**src/rtl/icb_periph_split.sv**
```systemverilog
// icb_periph_split: routes one ICB master to N_SLV slaves by address decode and keeps responses in command order.
// Optional macro ICB_SPLIT_ERR_SLV_EN routes address misses to an internal error responder.
`ifndef MYRISCV_ADDRDW
`define MYRISCV_ADDRDW 32
`endif
`ifndef MYRISCV_XLEN
`define MYRISCV_XLEN 32
`endif

module icb_periph_split #(
  parameter int N_SLV      = 2,
  parameter int OUTS_DEPTH = 2,
  parameter logic [N_SLV*`MYRISCV_ADDRDW-1:0] SLV_BASE = {32'h0C00_0000, 32'h0200_0000},
  parameter logic [N_SLV*`MYRISCV_ADDRDW-1:0] SLV_MASK = {32'hFC00_0000, 32'hFF00_0000}
) (
  input  logic                              clk,
  input  logic                              rst,
  input  logic                              i_icb_cmd_valid,
  output logic                              i_icb_cmd_ready,
  input  logic [`MYRISCV_ADDRDW-1:0]        i_icb_cmd_addr,
  input  logic                              i_icb_cmd_read,
  input  logic [`MYRISCV_XLEN-1:0]          i_icb_cmd_wdata,
  input  logic [`MYRISCV_XLEN/8-1:0]        i_icb_cmd_wmask,
  output logic                              i_icb_rsp_valid,
  input  logic                              i_icb_rsp_ready,
  output logic                              i_icb_rsp_err,
  output logic [`MYRISCV_XLEN-1:0]          i_icb_rsp_rdata,
  output logic [N_SLV-1:0]                  o_icb_cmd_valid,
  input  logic [N_SLV-1:0]                  o_icb_cmd_ready,
  output logic [`MYRISCV_ADDRDW-1:0]        o_icb_cmd_addr,
  output logic                              o_icb_cmd_read,
  output logic [`MYRISCV_XLEN-1:0]          o_icb_cmd_wdata,
  output logic [`MYRISCV_XLEN/8-1:0]        o_icb_cmd_wmask,
  input  logic [N_SLV-1:0]                  o_icb_rsp_valid,
  output logic [N_SLV-1:0]                  o_icb_rsp_ready,
  input  logic [N_SLV-1:0]                  o_icb_rsp_err,
  input  logic [N_SLV*`MYRISCV_XLEN-1:0]    o_icb_rsp_rdata
);
  localparam int AW  = `MYRISCV_ADDRDW;
  localparam int DW  = `MYRISCV_XLEN;
  localparam int IDW = $clog2(N_SLV + 1);
  localparam int PW  = (OUTS_DEPTH > 1) ? $clog2(OUTS_DEPTH) : 1;
  localparam int CW  = $clog2(OUTS_DEPTH + 1);

  logic [N_SLV-1:0] hit;
  logic [IDW-1:0]   sel;
  logic             sel_cmd_ready;
  logic             fifo_full, fifo_empty;
  logic             push, pop;
  logic [IDW-1:0]   head;
  logic             rsp_valid_sel, rsp_err_sel;
  logic [DW-1:0]    rsp_rdata_sel;

  logic [IDW-1:0]   id_mem [OUTS_DEPTH];
  logic [PW-1:0]    wr_ptr_reg, rd_ptr_reg;
  logic [CW-1:0]    cnt_reg;

  for (genvar gi = 0; gi < N_SLV; gi++) begin : g_hit
    assign hit[gi] = (i_icb_cmd_addr & SLV_MASK[gi*AW +: AW]) ==
                     (SLV_BASE[gi*AW +: AW] & SLV_MASK[gi*AW +: AW]);
  end

  // Lowest-index hit wins; a miss falls through to the default target.
  always_comb begin
`ifdef ICB_SPLIT_ERR_SLV_EN
    sel = IDW'(N_SLV);
`else
    sel = IDW'(N_SLV - 1);
`endif
    for (int i = N_SLV - 1; i >= 0; i--) begin
      if (hit[i]) sel = IDW'(i);
    end
  end

  always_comb begin
    o_icb_cmd_valid = '0;
    sel_cmd_ready   = 1'b0;
`ifdef ICB_SPLIT_ERR_SLV_EN
    if (sel == IDW'(N_SLV)) sel_cmd_ready = 1'b1;
`endif
    for (int i = 0; i < N_SLV; i++) begin
      if (sel == IDW'(i)) begin
        o_icb_cmd_valid[i] = i_icb_cmd_valid & ~fifo_full;
        sel_cmd_ready      = o_icb_cmd_ready[i];
      end
    end
  end

  assign i_icb_cmd_ready = sel_cmd_ready & ~fifo_full;
  assign o_icb_cmd_addr  = i_icb_cmd_addr;
  assign o_icb_cmd_read  = i_icb_cmd_read;
  assign o_icb_cmd_wdata = i_icb_cmd_wdata;
  assign o_icb_cmd_wmask = i_icb_cmd_wmask;

  assign fifo_full  = (cnt_reg == CW'(OUTS_DEPTH));
  assign fifo_empty = (cnt_reg == '0);
  assign push       = i_icb_cmd_valid & i_icb_cmd_ready;
  assign pop        = i_icb_rsp_valid & i_icb_rsp_ready;

  function automatic logic [PW-1:0] ptr_inc(input logic [PW-1:0] p);
    return (p == PW'(OUTS_DEPTH - 1)) ? '0 : p + PW'(1);
  endfunction

  // Full is judged on the registered count only, so cmd_ready never depends on the response side.
  always_ff @(posedge clk) begin
    if (rst) begin
      wr_ptr_reg <= '0;
      rd_ptr_reg <= '0;
      cnt_reg    <= '0;
    end else begin
      if (push) wr_ptr_reg <= ptr_inc(wr_ptr_reg);
      if (pop)  rd_ptr_reg <= ptr_inc(rd_ptr_reg);
      case ({push, pop})
        2'b10:   cnt_reg <= cnt_reg + CW'(1);
        2'b01:   cnt_reg <= cnt_reg - CW'(1);
        default: cnt_reg <= cnt_reg;
      endcase
    end
  end

  always_ff @(posedge clk) begin
    if (push) id_mem[wr_ptr_reg] <= sel;
  end

  assign head = id_mem[rd_ptr_reg];

`ifdef ICB_SPLIT_ERR_SLV_EN
  // Counts error commands accepted before this cycle; the oldest one is always the first to mature.
  logic [CW-1:0] err_cnt_reg;
  logic          err_push, err_pop;
  assign err_push = push & (sel == IDW'(N_SLV));
  assign err_pop  = pop & (head == IDW'(N_SLV));

  always_ff @(posedge clk) begin
    if (rst) begin
      err_cnt_reg <= '0;
    end else begin
      case ({err_push, err_pop})
        2'b10:   err_cnt_reg <= err_cnt_reg + CW'(1);
        2'b01:   err_cnt_reg <= err_cnt_reg - CW'(1);
        default: err_cnt_reg <= err_cnt_reg;
      endcase
    end
  end
`endif

  always_comb begin
    rsp_valid_sel = 1'b0;
    rsp_err_sel   = 1'b0;
    rsp_rdata_sel = '0;
    for (int i = 0; i < N_SLV; i++) begin
      if (head == IDW'(i)) begin
        rsp_valid_sel = o_icb_rsp_valid[i];
        rsp_err_sel   = o_icb_rsp_err[i];
        rsp_rdata_sel = o_icb_rsp_rdata[i*DW +: DW];
      end
    end
`ifdef ICB_SPLIT_ERR_SLV_EN
    if (head == IDW'(N_SLV)) begin
      rsp_valid_sel = (err_cnt_reg != '0);
      rsp_err_sel   = 1'b1;
      rsp_rdata_sel = '0;
    end
`endif
  end

  assign i_icb_rsp_valid = ~fifo_empty & rsp_valid_sel;
  assign i_icb_rsp_err   = rsp_err_sel;
  assign i_icb_rsp_rdata = rsp_rdata_sel;

  for (genvar gi = 0; gi < N_SLV; gi++) begin : g_rsp_ready
    assign o_icb_rsp_ready[gi] = i_icb_rsp_ready & ~fifo_empty & (head == IDW'(gi));
  end

endmodule

```
**config.mk**
```make
export PLATFORM = asap7
export DESIGN_NAME = icb_periph_split
export DESIGN_NICKNAME = d
export VERILOG_FILES = /design/src/rtl/icb_periph_split.sv
export SDC_FILE = /design/constraint.sdc
export NUM_CORES = 1
export LEC_CHECK = 0
export BUFFER_PORTS_ARGS = -buffer_cell BUFx4_ASAP7_75t_R
export CORE_UTILIZATION = 33
export CORNER = BC
export CTS_BUF_LIST = BUFx16f_ASAP7_75t_R
export DETAILED_ROUTE_END_ITERATION = 10
export GPL_ROUTABILITY_DRIVEN = 0
export PLACE_DENSITY = 0.89
export SLEW_MARGIN = 15
export SYNTH_ARGS = -nofsm -noshare
export SYNTH_HDL_FRONTEND = slang
export SYNTH_SLANG_ARGS = --single-unit
```
**constraint.sdc**
```tcl
# times in ps, capacitances in fF
create_clock -name clk -period 400 [get_ports clk]
set_clock_uncertainty 10 [all_clocks]
set_input_delay 20 -clock clk [delete_from_list [all_inputs] [get_ports clk]]
set_output_delay 20 -clock clk [all_outputs]
set_load 3 [all_outputs]
```
; Yosys cells after proc, flatten, opt, wreduce, memory -nomap -nowiden
; Memory sizes are Yosys's and may differ from the RTL's. A register that Yosys moved wholly into a read port is not among the register bits.
; Cells that the tools add are included.
[word_totals]
register_bits = 4
mem_bits_rw = 2
inputBits = 143
out_inout_bits = 108
word_cells = 46
n_memories = 1
[mem_list]
columns = name, words, word_bits, read_ports, rd_ports_with_merged_regs, write_ports, line_no
row1 = id_mem, 2, 1, 1, 1, 1, 54  ; logic [IDW-1:0] id_mem [OUTS_DEPTH];
[classes]
addsub = 4
eq_ne = 6
mux = 18
n_bitwise = 10
reduce_logical = 4
[op_table]
columns = op, n
row1 = two-way mux 32 bit, 2
row2 = two-way mux 1 bit, 15
row3 = bitwise AND 1 bit, 8
row4 = equality test 8 x 2 -> 1 bit (second input constant), 1
row5 = zero test 2 bit, 3
row6 = equality test 2 x 1 -> 1 bit (second input constant), 2
row7 = equality test 2 bit (second input constant), 2
row8 = one-hot mux 2 bit (2 select lines), 1
row9 = adder 1 bit (second input constant), 2
row10 = adder 2 x 1 -> 2 bit (second input constant), 1
row11 = inverter 1 bit, 2
row12 = nonzero test 2 bit, 1
row13 = subtractor 2 x 1 -> 2 bit (second input constant), 1
row14 = equality test 1 bit (second input constant), 1

; Longest topological paths before layout
; Gate-level depths: netlist of the first run.
[logic_depth]
word_depth = 9
ltp_mapped = 6
mapped_depth_nobuf = 6

; Worst setup path after synthesis of the first run
; Ideal clock, no wire load.
[synth_path]
path_kind = reg2reg
from = register (tool-made name)
to = register cnt_reg[0]
arrival_time_ps = 163.2
required_time_ps = 374.6
slack_ps = 211.4
stages_incl_launch_ff = 7
synth_period_minus_slack_ps = 188.6
path_cell_list = DFFHQNx1 NAND2x1 OA211x2 AO21x1 AND4x1 OR3x1 AOI21x1
[synth_rtl]
columns = item, line_no
row1 = "end signal, assigned", 114  ; 2'b10: cnt_reg <= cnt_reg + CW'(1);
row2 = "end signal, assigned", 115  ; 2'b01: cnt_reg <= cnt_reg - CW'(1);
row3 = "end signal, assigned", 116  ; default: cnt_reg <= cnt_reg;
row4 = "end, declared", 56  ; logic [CW-1:0] cnt_reg;

==> results of run 1 <==
per-stage QoR:
stage,setup slack [ps],std cells
floorplan,211,203
global placement,149,310
detailed placement,146,310
CTS,137,315
global route,125,315
finish,140,315
layout make-up:
| cell class | count | area [sq um] |
|---|---|---|
| Clock buffer | 3 | 0.962 |
| Multi-Input combinational cell | 113 | 10.9 |
| Sequential cell | 7 | 2.04 |
| Inverter | 8 | 0.598 |
| Fill cell | 298 | 25.9 |
| Clock inverter | 1 | 0.0437 |
| Timing Repair Buffer | 129 | 13.1 |
| Tap cell | 54 | 1.57 |
worst max-delay path: stages, from the launching register on:
cell	delay (ps)
DFFHQNx1	41
INVx1	14
OAI21x1	73
AO21x1	35
AND2x2	18
BUFx4	19
per-layer routing:
metal | track usage (%) | up-vias | wire [um]
M7 | 0 | - | 0
M6 | 3.01 | 2 | 21
M5 | 3.72 | 38 | 65
M4 | 4.93 | 122 | 134
M3 | 11.3 | 166 | 183
M2 | 14.3 | 798 | 171
M1 | - | 710 | -
kinds of logic (layout without fill, tap and decap cells):
group	after synthesis	in the layout	share of synthesized area [%]
xor+xnor	2	2	1.69
buf+inv	83	141	31.9
compound gates	49	49	24.6
simple gates	62	62	31.1
flops	7	7	10.7
cells in the mapped netlist:
| master | instances | area share [%] |
|---|---|---|
| OR3x1 | 2 | 0.92 |
| AND4x1 | 1 | 0.54 |
| NAND2x1 | 3 | 1.4 |
| OA21x2 | 3 | 1.6 |
| OR2x6 | 1 | 0.92 |
| AND3x1 | 4 | 1.8 |
| AOI211x1 | 1 | 0.92 |
| OA211x2 | 1 | 0.61 |
| AND2x4 | 1 | 0.77 |
| OR5x1 | 1 | 0.61 |
| INVx11 | 1 | 1.0 |
| XNOR2x2 | 2 | 1.7 |
| AOI21x1 | 4 | 2.5 |
| OAI21x1 | 4 | 2.5 |
| AO21x1 | 36 | 17 |
| BUFx2 | 75 | 29 |
| INVx1 | 6 | 1.4 |
| DFFHQNx1 | 7 | 11 |
| NOR2x2 | 1 | 0.77 |
| OR2x2 | 2 | 0.92 |
| AND2x2 | 40 | 18 |
| NOR2x1 | 3 | 1.4 |
| INVx8 | 1 | 0.77 |
| OR4x1 | 2 | 1.1 |
| AND5x2 | 1 | 1.5 |
power by group through the flow:
| stage | registers [mW] | clock network [mW] | logic (mW) |
|---|---|---|---|
| finish | 0.0305 | 0.0847 | 0.0824 |
| global route | 0.0306 | 0.0870 | 0.0850 |
| CTS | 0.0306 | 0.0852 | 0.0830 |
| detailed placement | 0.0310 | 0 | 0.0827 |
| global placement | 0.0310 | 0 | 0.0822 |
| floorplan | 0.0308 | 0 | 0.0604 |
worst max path at each step:
stage,end,slack [ps]
floorplan,cnt_reg[0]$_SDFFE_PP0P_,211
global placement,cnt_reg[1]$_SDFFE_PP0P_,149
detailed placement,cnt_reg[1]$_SDFFE_PP0P_,146
CTS,i_icb_rsp_valid,137
global route,i_icb_rsp_valid,125
finish,i_icb_rsp_valid,140
==> metrics.txt, run 1 <==
status complete, no violations; Final Setup Violations 0; Worst slew margin roughly 47%; number of global-route vias before repair between 1500 and 2000; most frequent cells in the layout BUFx4 (128), AND2x2 (40), AO21x1 (36); RSZ-0062 raised after global routing false; post-synthesis sequential area ratio about 11%; # IOs 251; Starting Density 34.5%; Post-Route WL around 580 um; post-layout instance area 29.3 sq um; fmax slightly below 4000 MHz; flop-to-flop setup slack between 150 and 200 ps; # diodes 0; PortBufs approximately 130; Ys Warns 1; GRT Util Overall between 7 and 8%; post-route setup TNS 0 ps; Pwr Total about 0.20 mW; post-layout util a little over half; nets just over 400; Die X 9.59 um; first-pass GRT wire length roughly 840 um; Hold Path Origin rst; Vias/cell slightly below 6; site row count 27; Cell variety after synth 25; largest net degree at the start of global routing 36; Critical Path Start Type register; core box area 55.1 sq um; Mapped Cells between 200 and 250; worst hold slack a little under 6 ps; global route overflow 0; Hold-fix buffers, CTS 1; Worst Setup SP id_mem[1]$_DFFE_PP_; Clock Power Share 42.9%; Power Dens Cells between 6000 and 7000 mW/mm^2; Worst-Skew Late Latency between 20 and 30 ps; Hold Crit Depth 3; Avg Cell Area, Syn between 0.09 and 0.1 sq um; RR Startpoint id_mem[1]$_DFFE_PP_; Switch Pwr about 0.045 mW; Routed WL per cell about 1.8 um; crit path time final 260 ps; Slew @ Worst Pin approximately 170 ps; HP Class in -> reg; drt initial violations 42; fin. max-slew vios 0; Yosys reg bits 7; CTS Buf Count 3; crit path kind reg -> out; Leak Pwr 21.1 nW; Final Hold Fails 0; fin crit share around 65%; number of remaining DRC errors 0; share of layout cells above drive strength 1 71.3%; worst reg2reg path depth 6; number of max-cap violations 0; crit path capture type output port; Max VDD drop around 2.4 mV; clock-pin slew on the worst setup and hold paths roughly 5.6 ps; Comb pwr share a little over two fifths; hpwl dp ~500 um; Post-Syn Nets 346; switching part of the total a little under a quarter; H-tree Lvls 1; via count between 1500 and 2000; most common cell after layout, fill and taps aside BUFx4; Area Overhead vs Synth 53.9%; Post-CTS Setup Bufs 0; DR pass1 iterations 2; Final ANT Viol Nets 0; number of clock sinks 7; DIE HEIGHT about 9.6 um; sequential share of power ~16%; CTS Root Cell BUFx16f; Clock Path Buffers 2; crit-path max FO 35; CTS tree built; r2r endpoint cnt_reg[1]$_SDFFE_PP0P_; Crit path arrival time 230 ps; Pint 0.152 mW; post_cts resized 0; Syn Std Cell Area roughly 19 sq um; Die Footprint slightly above 90 sq um; Worst EP required between 300 and 400 ps; Cell Area, Placed 28.2 sq um; WHS Endpoint cnt_reg[0]$_SDFFE_PP0P_
Power figures use the tool's default switching activity.
==> run 2, diff against run 1 <==
--- a/config.mk
+++ b/config.mk
@@ -6,12 +6,12 @@
 export NUM_CORES = 1
 export LEC_CHECK = 0
 export BUFFER_PORTS_ARGS = -buffer_cell BUFx4_ASAP7_75t_R
-export CORE_UTILIZATION = 33
+export CORE_UTILIZATION = 30
 export CORNER = BC
 export CTS_BUF_LIST = BUFx16f_ASAP7_75t_R
 export DETAILED_ROUTE_END_ITERATION = 10
 export GPL_ROUTABILITY_DRIVEN = 0
-export PLACE_DENSITY = 0.89
+export PLACE_DENSITY = 0.82
 export SLEW_MARGIN = 15
 export SYNTH_ARGS = -nofsm -noshare
 export SYNTH_HDL_FRONTEND = slang
==> constraint.sdc (replaced) <==
# times in ps, capacitances in fF
create_clock -name clk -period 265 [get_ports clk]
set_clock_uncertainty 10 [all_clocks]
set_input_delay 13.25 -clock clk [delete_from_list [all_inputs] [get_ports clk]]
set_output_delay 13.25 -clock clk [all_outputs]
set_load 3 [all_outputs]
==> metrics.txt, run 2 (synthesis gave the netlist of run 1 again) <==
status complete, no violations; number of clock sinks 7; H-tree Lvls 1; Final Hold Fails 0; Post-Route WL between 500 and 600 um; most frequent cells in the layout BUFx4 (128), AND2x2 (40), AO21x1 (36); hpwl dp around 500 um; number of global-route vias before repair between 1500 and 2000; Final ANT Viol Nets 0; number of max-cap violations 0; # IOs 251; Max VDD drop roughly 2.7 mV; Final Setup Violations 0; PortBufs 128; via count between 1500 and 2000; Routed WL per cell around 1.8 um; core box area around 60 sq um; crit-path max FO 34; worst-path cell chain NAND2x1 > OA21x2 > AND2x2 > AO21x1 > BUFx4; Post-CTS Setup Bufs 0; most common cell after layout, fill and taps aside BUFx4; crit path capture type output port; Power Dens Cells between 10000 and 15000 mW/mm^2; Pwr Total between 0.2 and 0.3 mW; Worst EP required approximately 240 ps; post-route setup TNS 0 ps; Crit path arrival time 200 ps; critical path's largest stage delay 48 ps; global route overflow 0; Critical Path Start Type register; fmax about 4500 MHz; fin crit share 84.1%; post-route insts no fill between 300 and 400; CTS tree built; Area Overhead vs Synth 55.4%; # diodes 0; CTS Root Cell BUFx16f; nets a little over 400; Clock Path Buffers 2; post_cts resized 0; site row count 29; GRT Util Overall under 10%; DR pass1 iterations 2; Worst slew margin 75.1%; number of remaining DRC errors 0; HP Class in -> reg; drt initial violations 50; crit path kind reg -> out; Hold-fix buffers, CTS 2; Slew @ Worst Pin about 80 ps; Die X 9.96 um; Die Footprint 99.2 sq um; post-layout util approximately 48%; clock-pin slew on the worst setup and hold paths ~5.7 ps; fin. max-slew vios 0; RSZ-0062 raised after global routing false; CTS Buf Count 3; Leak Pwr around 21 nW; Starting Density a little under a third; share of layout cells above drive strength 1 71.5%; first-pass GRT wire length 877 um; Worst-Skew Late Latency 27 ps; Worst path slowest cell OA21x2; crit path time final 223 ps; Hold Path Origin rst; Cells after DPL 315; DIE HEIGHT roughly 10 um; Vias/cell slightly below 6; largest net degree at the start of global routing 35
-- run 2: power by group --
| group | switching (mW) | internal, mW | total [mW] |
|---|---|---|---|
| combinational | 0.0416 | 0.0836 | 0.125 |
| clock | 0.0244 | 0.104 | 0.128 |
| sequential | 0.00280 | 0.0433 | 0.0461 |
| total | 0.0688 | 0.230 | 0.299 |
-- run 2: layer usage --
metal  global-route usage (%)  wire [um]  vias up
M7                          0          0        -
M6                       3.24         23        0
M5                       3.68         65       48
M4                       4.72        119      120
M3                       11.1        188      146
M2                       13.2        179      825
M1                          -          -      714
-- run 2: final cells by class --
type                       instances  area, sq um
fill                             306         32.2
sequential                         7         2.04
clock buffer                       3        0.962
multi-input combinational        113         10.9
timing repair buffer             131         13.3
inverter                           8        0.598
tap                               58         1.69
clock inverter                     1       0.0437
-- run 2: path summary, 6_finish.rpt --
path | to | slack (ps) | cells after the start
max | i_icb_rsp_rdata[1] | 42 | 5
min | cnt_reg[0]$_SDFFE_PP0P_ | 11 | 4
max reg2reg | cnt_reg[0]$_SDFFE_PP0P_ | 70 | 6
min reg2reg | id_mem[0]$_DFFE_PP_ | 29 | 1
-- run 2: per-stage QoR --
| stage | setup WS (ps) | instance area [sq um] | hold slack (ps) |
|---|---|---|---|
| 2_1_floorplan | 76.4 | 19.0 | -2.02 |
| 3_3_place_gp | 71.9 | 28.4 | 15.8 |
| 3_5_place_dp | 68.9 | 28.4 | 16.0 |
| 4_1_cts | 41.5 | 29.5 | 10.6 |
| 5_1_grt | 31.8 | 29.5 | 11.3 |
| 6_report | 42.2 | 29.5 | 11.1 |
-- run 2: critical path, delay by kind of cell (launching register included) --
family          cells  cell delay, ps
compound gates      2              59
simple gates        2              44
flops               1              44
buf+inv             1              20
==> run 3, diff against run 2 <==
==> constraint.sdc (replaced) <==
# times in ps, capacitances in fF
create_clock -name clk -period 211 [get_ports clk]
set_clock_uncertainty 10 [all_clocks]
set_input_delay 10.55 -clock clk [delete_from_list [all_inputs] [get_ports clk]]
set_output_delay 10.55 -clock clk [all_outputs]
set_load 3 [all_outputs]
==> metrics.txt, run 3 (synthesis gave the netlist of run 1 again) <==
crit path time final between 200 and 250 ps; switching part of the total around 23%; DR pass1 iterations 2; Clock Path Buffers 2; global route overflow 0; crit path kind reg -> out; WP buf/inv 2; core box area approximately 60 sq um; Cells after DPL around 320; site row count 29; via count ~1800; Clock Power Share between 40 and 50%; CTS Root Cell BUFx16f; worst-path cell chain NAND2x1 > OA21x2 > BUFx12f > AND2x2 > AO21x1 > BUFx4; GRT Util Overall about 7%; largest net degree at the start of global routing 35; RSZ-0062 raised after global routing false; Max VDD drop 5.13 mV; # diodes 0; kind of cell adding the most delay to the critical path flip-flops; number of max-cap violations 0; Worst-Skew Late Latency roughly 27 ps; Starting Density between 30% and 40%; hpwl dp about 500 um; nets 408; Final Hold Fails 0; Pint 0.290 mW; Final Setup Violations 0; H-tree Lvls 1; Final ANT Viol Nets 0; post-route insts no fill between 300 and 400; Power Dens Cells 12600 mW/mm^2; Comb pwr share a little over two fifths; Die X 9.96 um; Area Overhead vs Synth 56.9%; most frequent cells in the layout BUFx4 (128), AND2x2 (40), AO21x1 (36); crit path capture type output port; HP Class in -> reg; status complete, no violations; Pwr Total 0.377 mW; fmax a little under 5000 MHz; DIE HEIGHT 9.96 um; most common cell after layout, fill and taps aside BUFx4; crit-path max FO 34; Slew @ Worst Pin 48.3 ps; first-pass GRT wire length between 800 and 900 um; # IOs roughly 250; Die Footprint between 90 and 100 sq um; Worst EP required approximately 190 ps; share of layout cells above drive strength 1 between 70 and 80%; Worst slew margin roughly 85%; sequential share of power roughly 15%; Switch Pwr 0.0873 mW; fin. max-slew vios 0; critical path's largest stage delay between 40 and 50 ps; Post-Route WL around 590 um; Leak Pwr approximately 22 nW; fin crit share 97.3%; Crit path arrival time 185 ps; clock-pin slew on the worst setup and hold paths approximately 5.7 ps; Critical Path Start Type register; number of global-route vias before repair ~1800; PortBufs 128; Routed WL per cell around 1.8 um; Vias/cell ~5.7; number of clock sinks 7; post-route setup TNS 0 ps; CTS Buf Count 3; CTS tree built; Worst path slowest cell DFFHQNx1; number of remaining DRC errors 0; drt initial violations 28
run 3: metrics by stage:
step | cell area [sq um] | utilization [%] | hold slack (ps) | setup WS [ps]
floorplan | 19.0 | - | -4.72 | 22.4
global placement | 28.5 | 46.2 | 11.2 | 18.4
detailed placement | 28.5 | 46.2 | 11.2 | 14.7
CTS | 29.7 | 48.1 | 8.31 | 4.53
global route | 29.8 | 48.3 | 9.01 | 0.00661
finish | 29.8 | 48.3 | 8.57 | 5.71
run 3: per-layer routing:
layer | global-route usage (%) | share of wire [%] | wire length (um)
M7 | 0 | 0 | 0
M2 | 14.0 | 31 | 184
M5 | 3.90 | 12 | 73
M4 | 4.52 | 20 | 117
M3 | 10.6 | 32 | 189
M6 | 3.24 | 3.9 | 23
run 3: cell type report:
cell class | count | area (sq um)
Inverter | 8 | 0.598
Clock inverter | 1 | 0.0437
Timing Repair Buffer | 132 | 13.6
Sequential cell | 7 | 2.04
Clock buffer | 3 | 0.962
Tap cell | 58 | 1.69
Fill cell | 305 | 31.9
Multi-Input combinational cell | 113 | 10.9
run 3: worst paths after layout:
kind	start	to	slack, ps	cells past startpoint
setup reg to reg	register	cnt_reg[0]$_SDFFE_PP0P_	19	6
hold reg to reg	id_mem[0]$_DFFE_PP_	id_mem[0]$_DFFE_PP_	28	1
setup / recovery	register	i_icb_rsp_rdata[0]	6	6
hold / removal	rst	cnt_reg[0]$_SDFFE_PP0P_	9	4
run 3: repair_timing:
action                     in CTS  in global routing
setup buffers                   0                  0
hold buffers                    2                  0
setup endpoints to repair       0                 17
hold endpoints to repair        1                  0
gates resized for setup         0                  3
run 3: worst min-delay path, delay by kind of cell:
| family | cells | cell delay, ps |
|---|---|---|
| AO/OA/AOI/OAI | 1 | 5 |
| buffers and inverters | 3 | 39 |
run 3: power groups by stage:
stage                     sequential (mW)  combinational [mW]  clock (mW)
after floorplan                    0.0583               0.114           0
after global placement             0.0586               0.156           0
after detailed placement           0.0587               0.157           0
after CTS                          0.0579               0.158       0.162
after global routing               0.0581               0.163       0.164
final                              0.0579               0.157       0.162
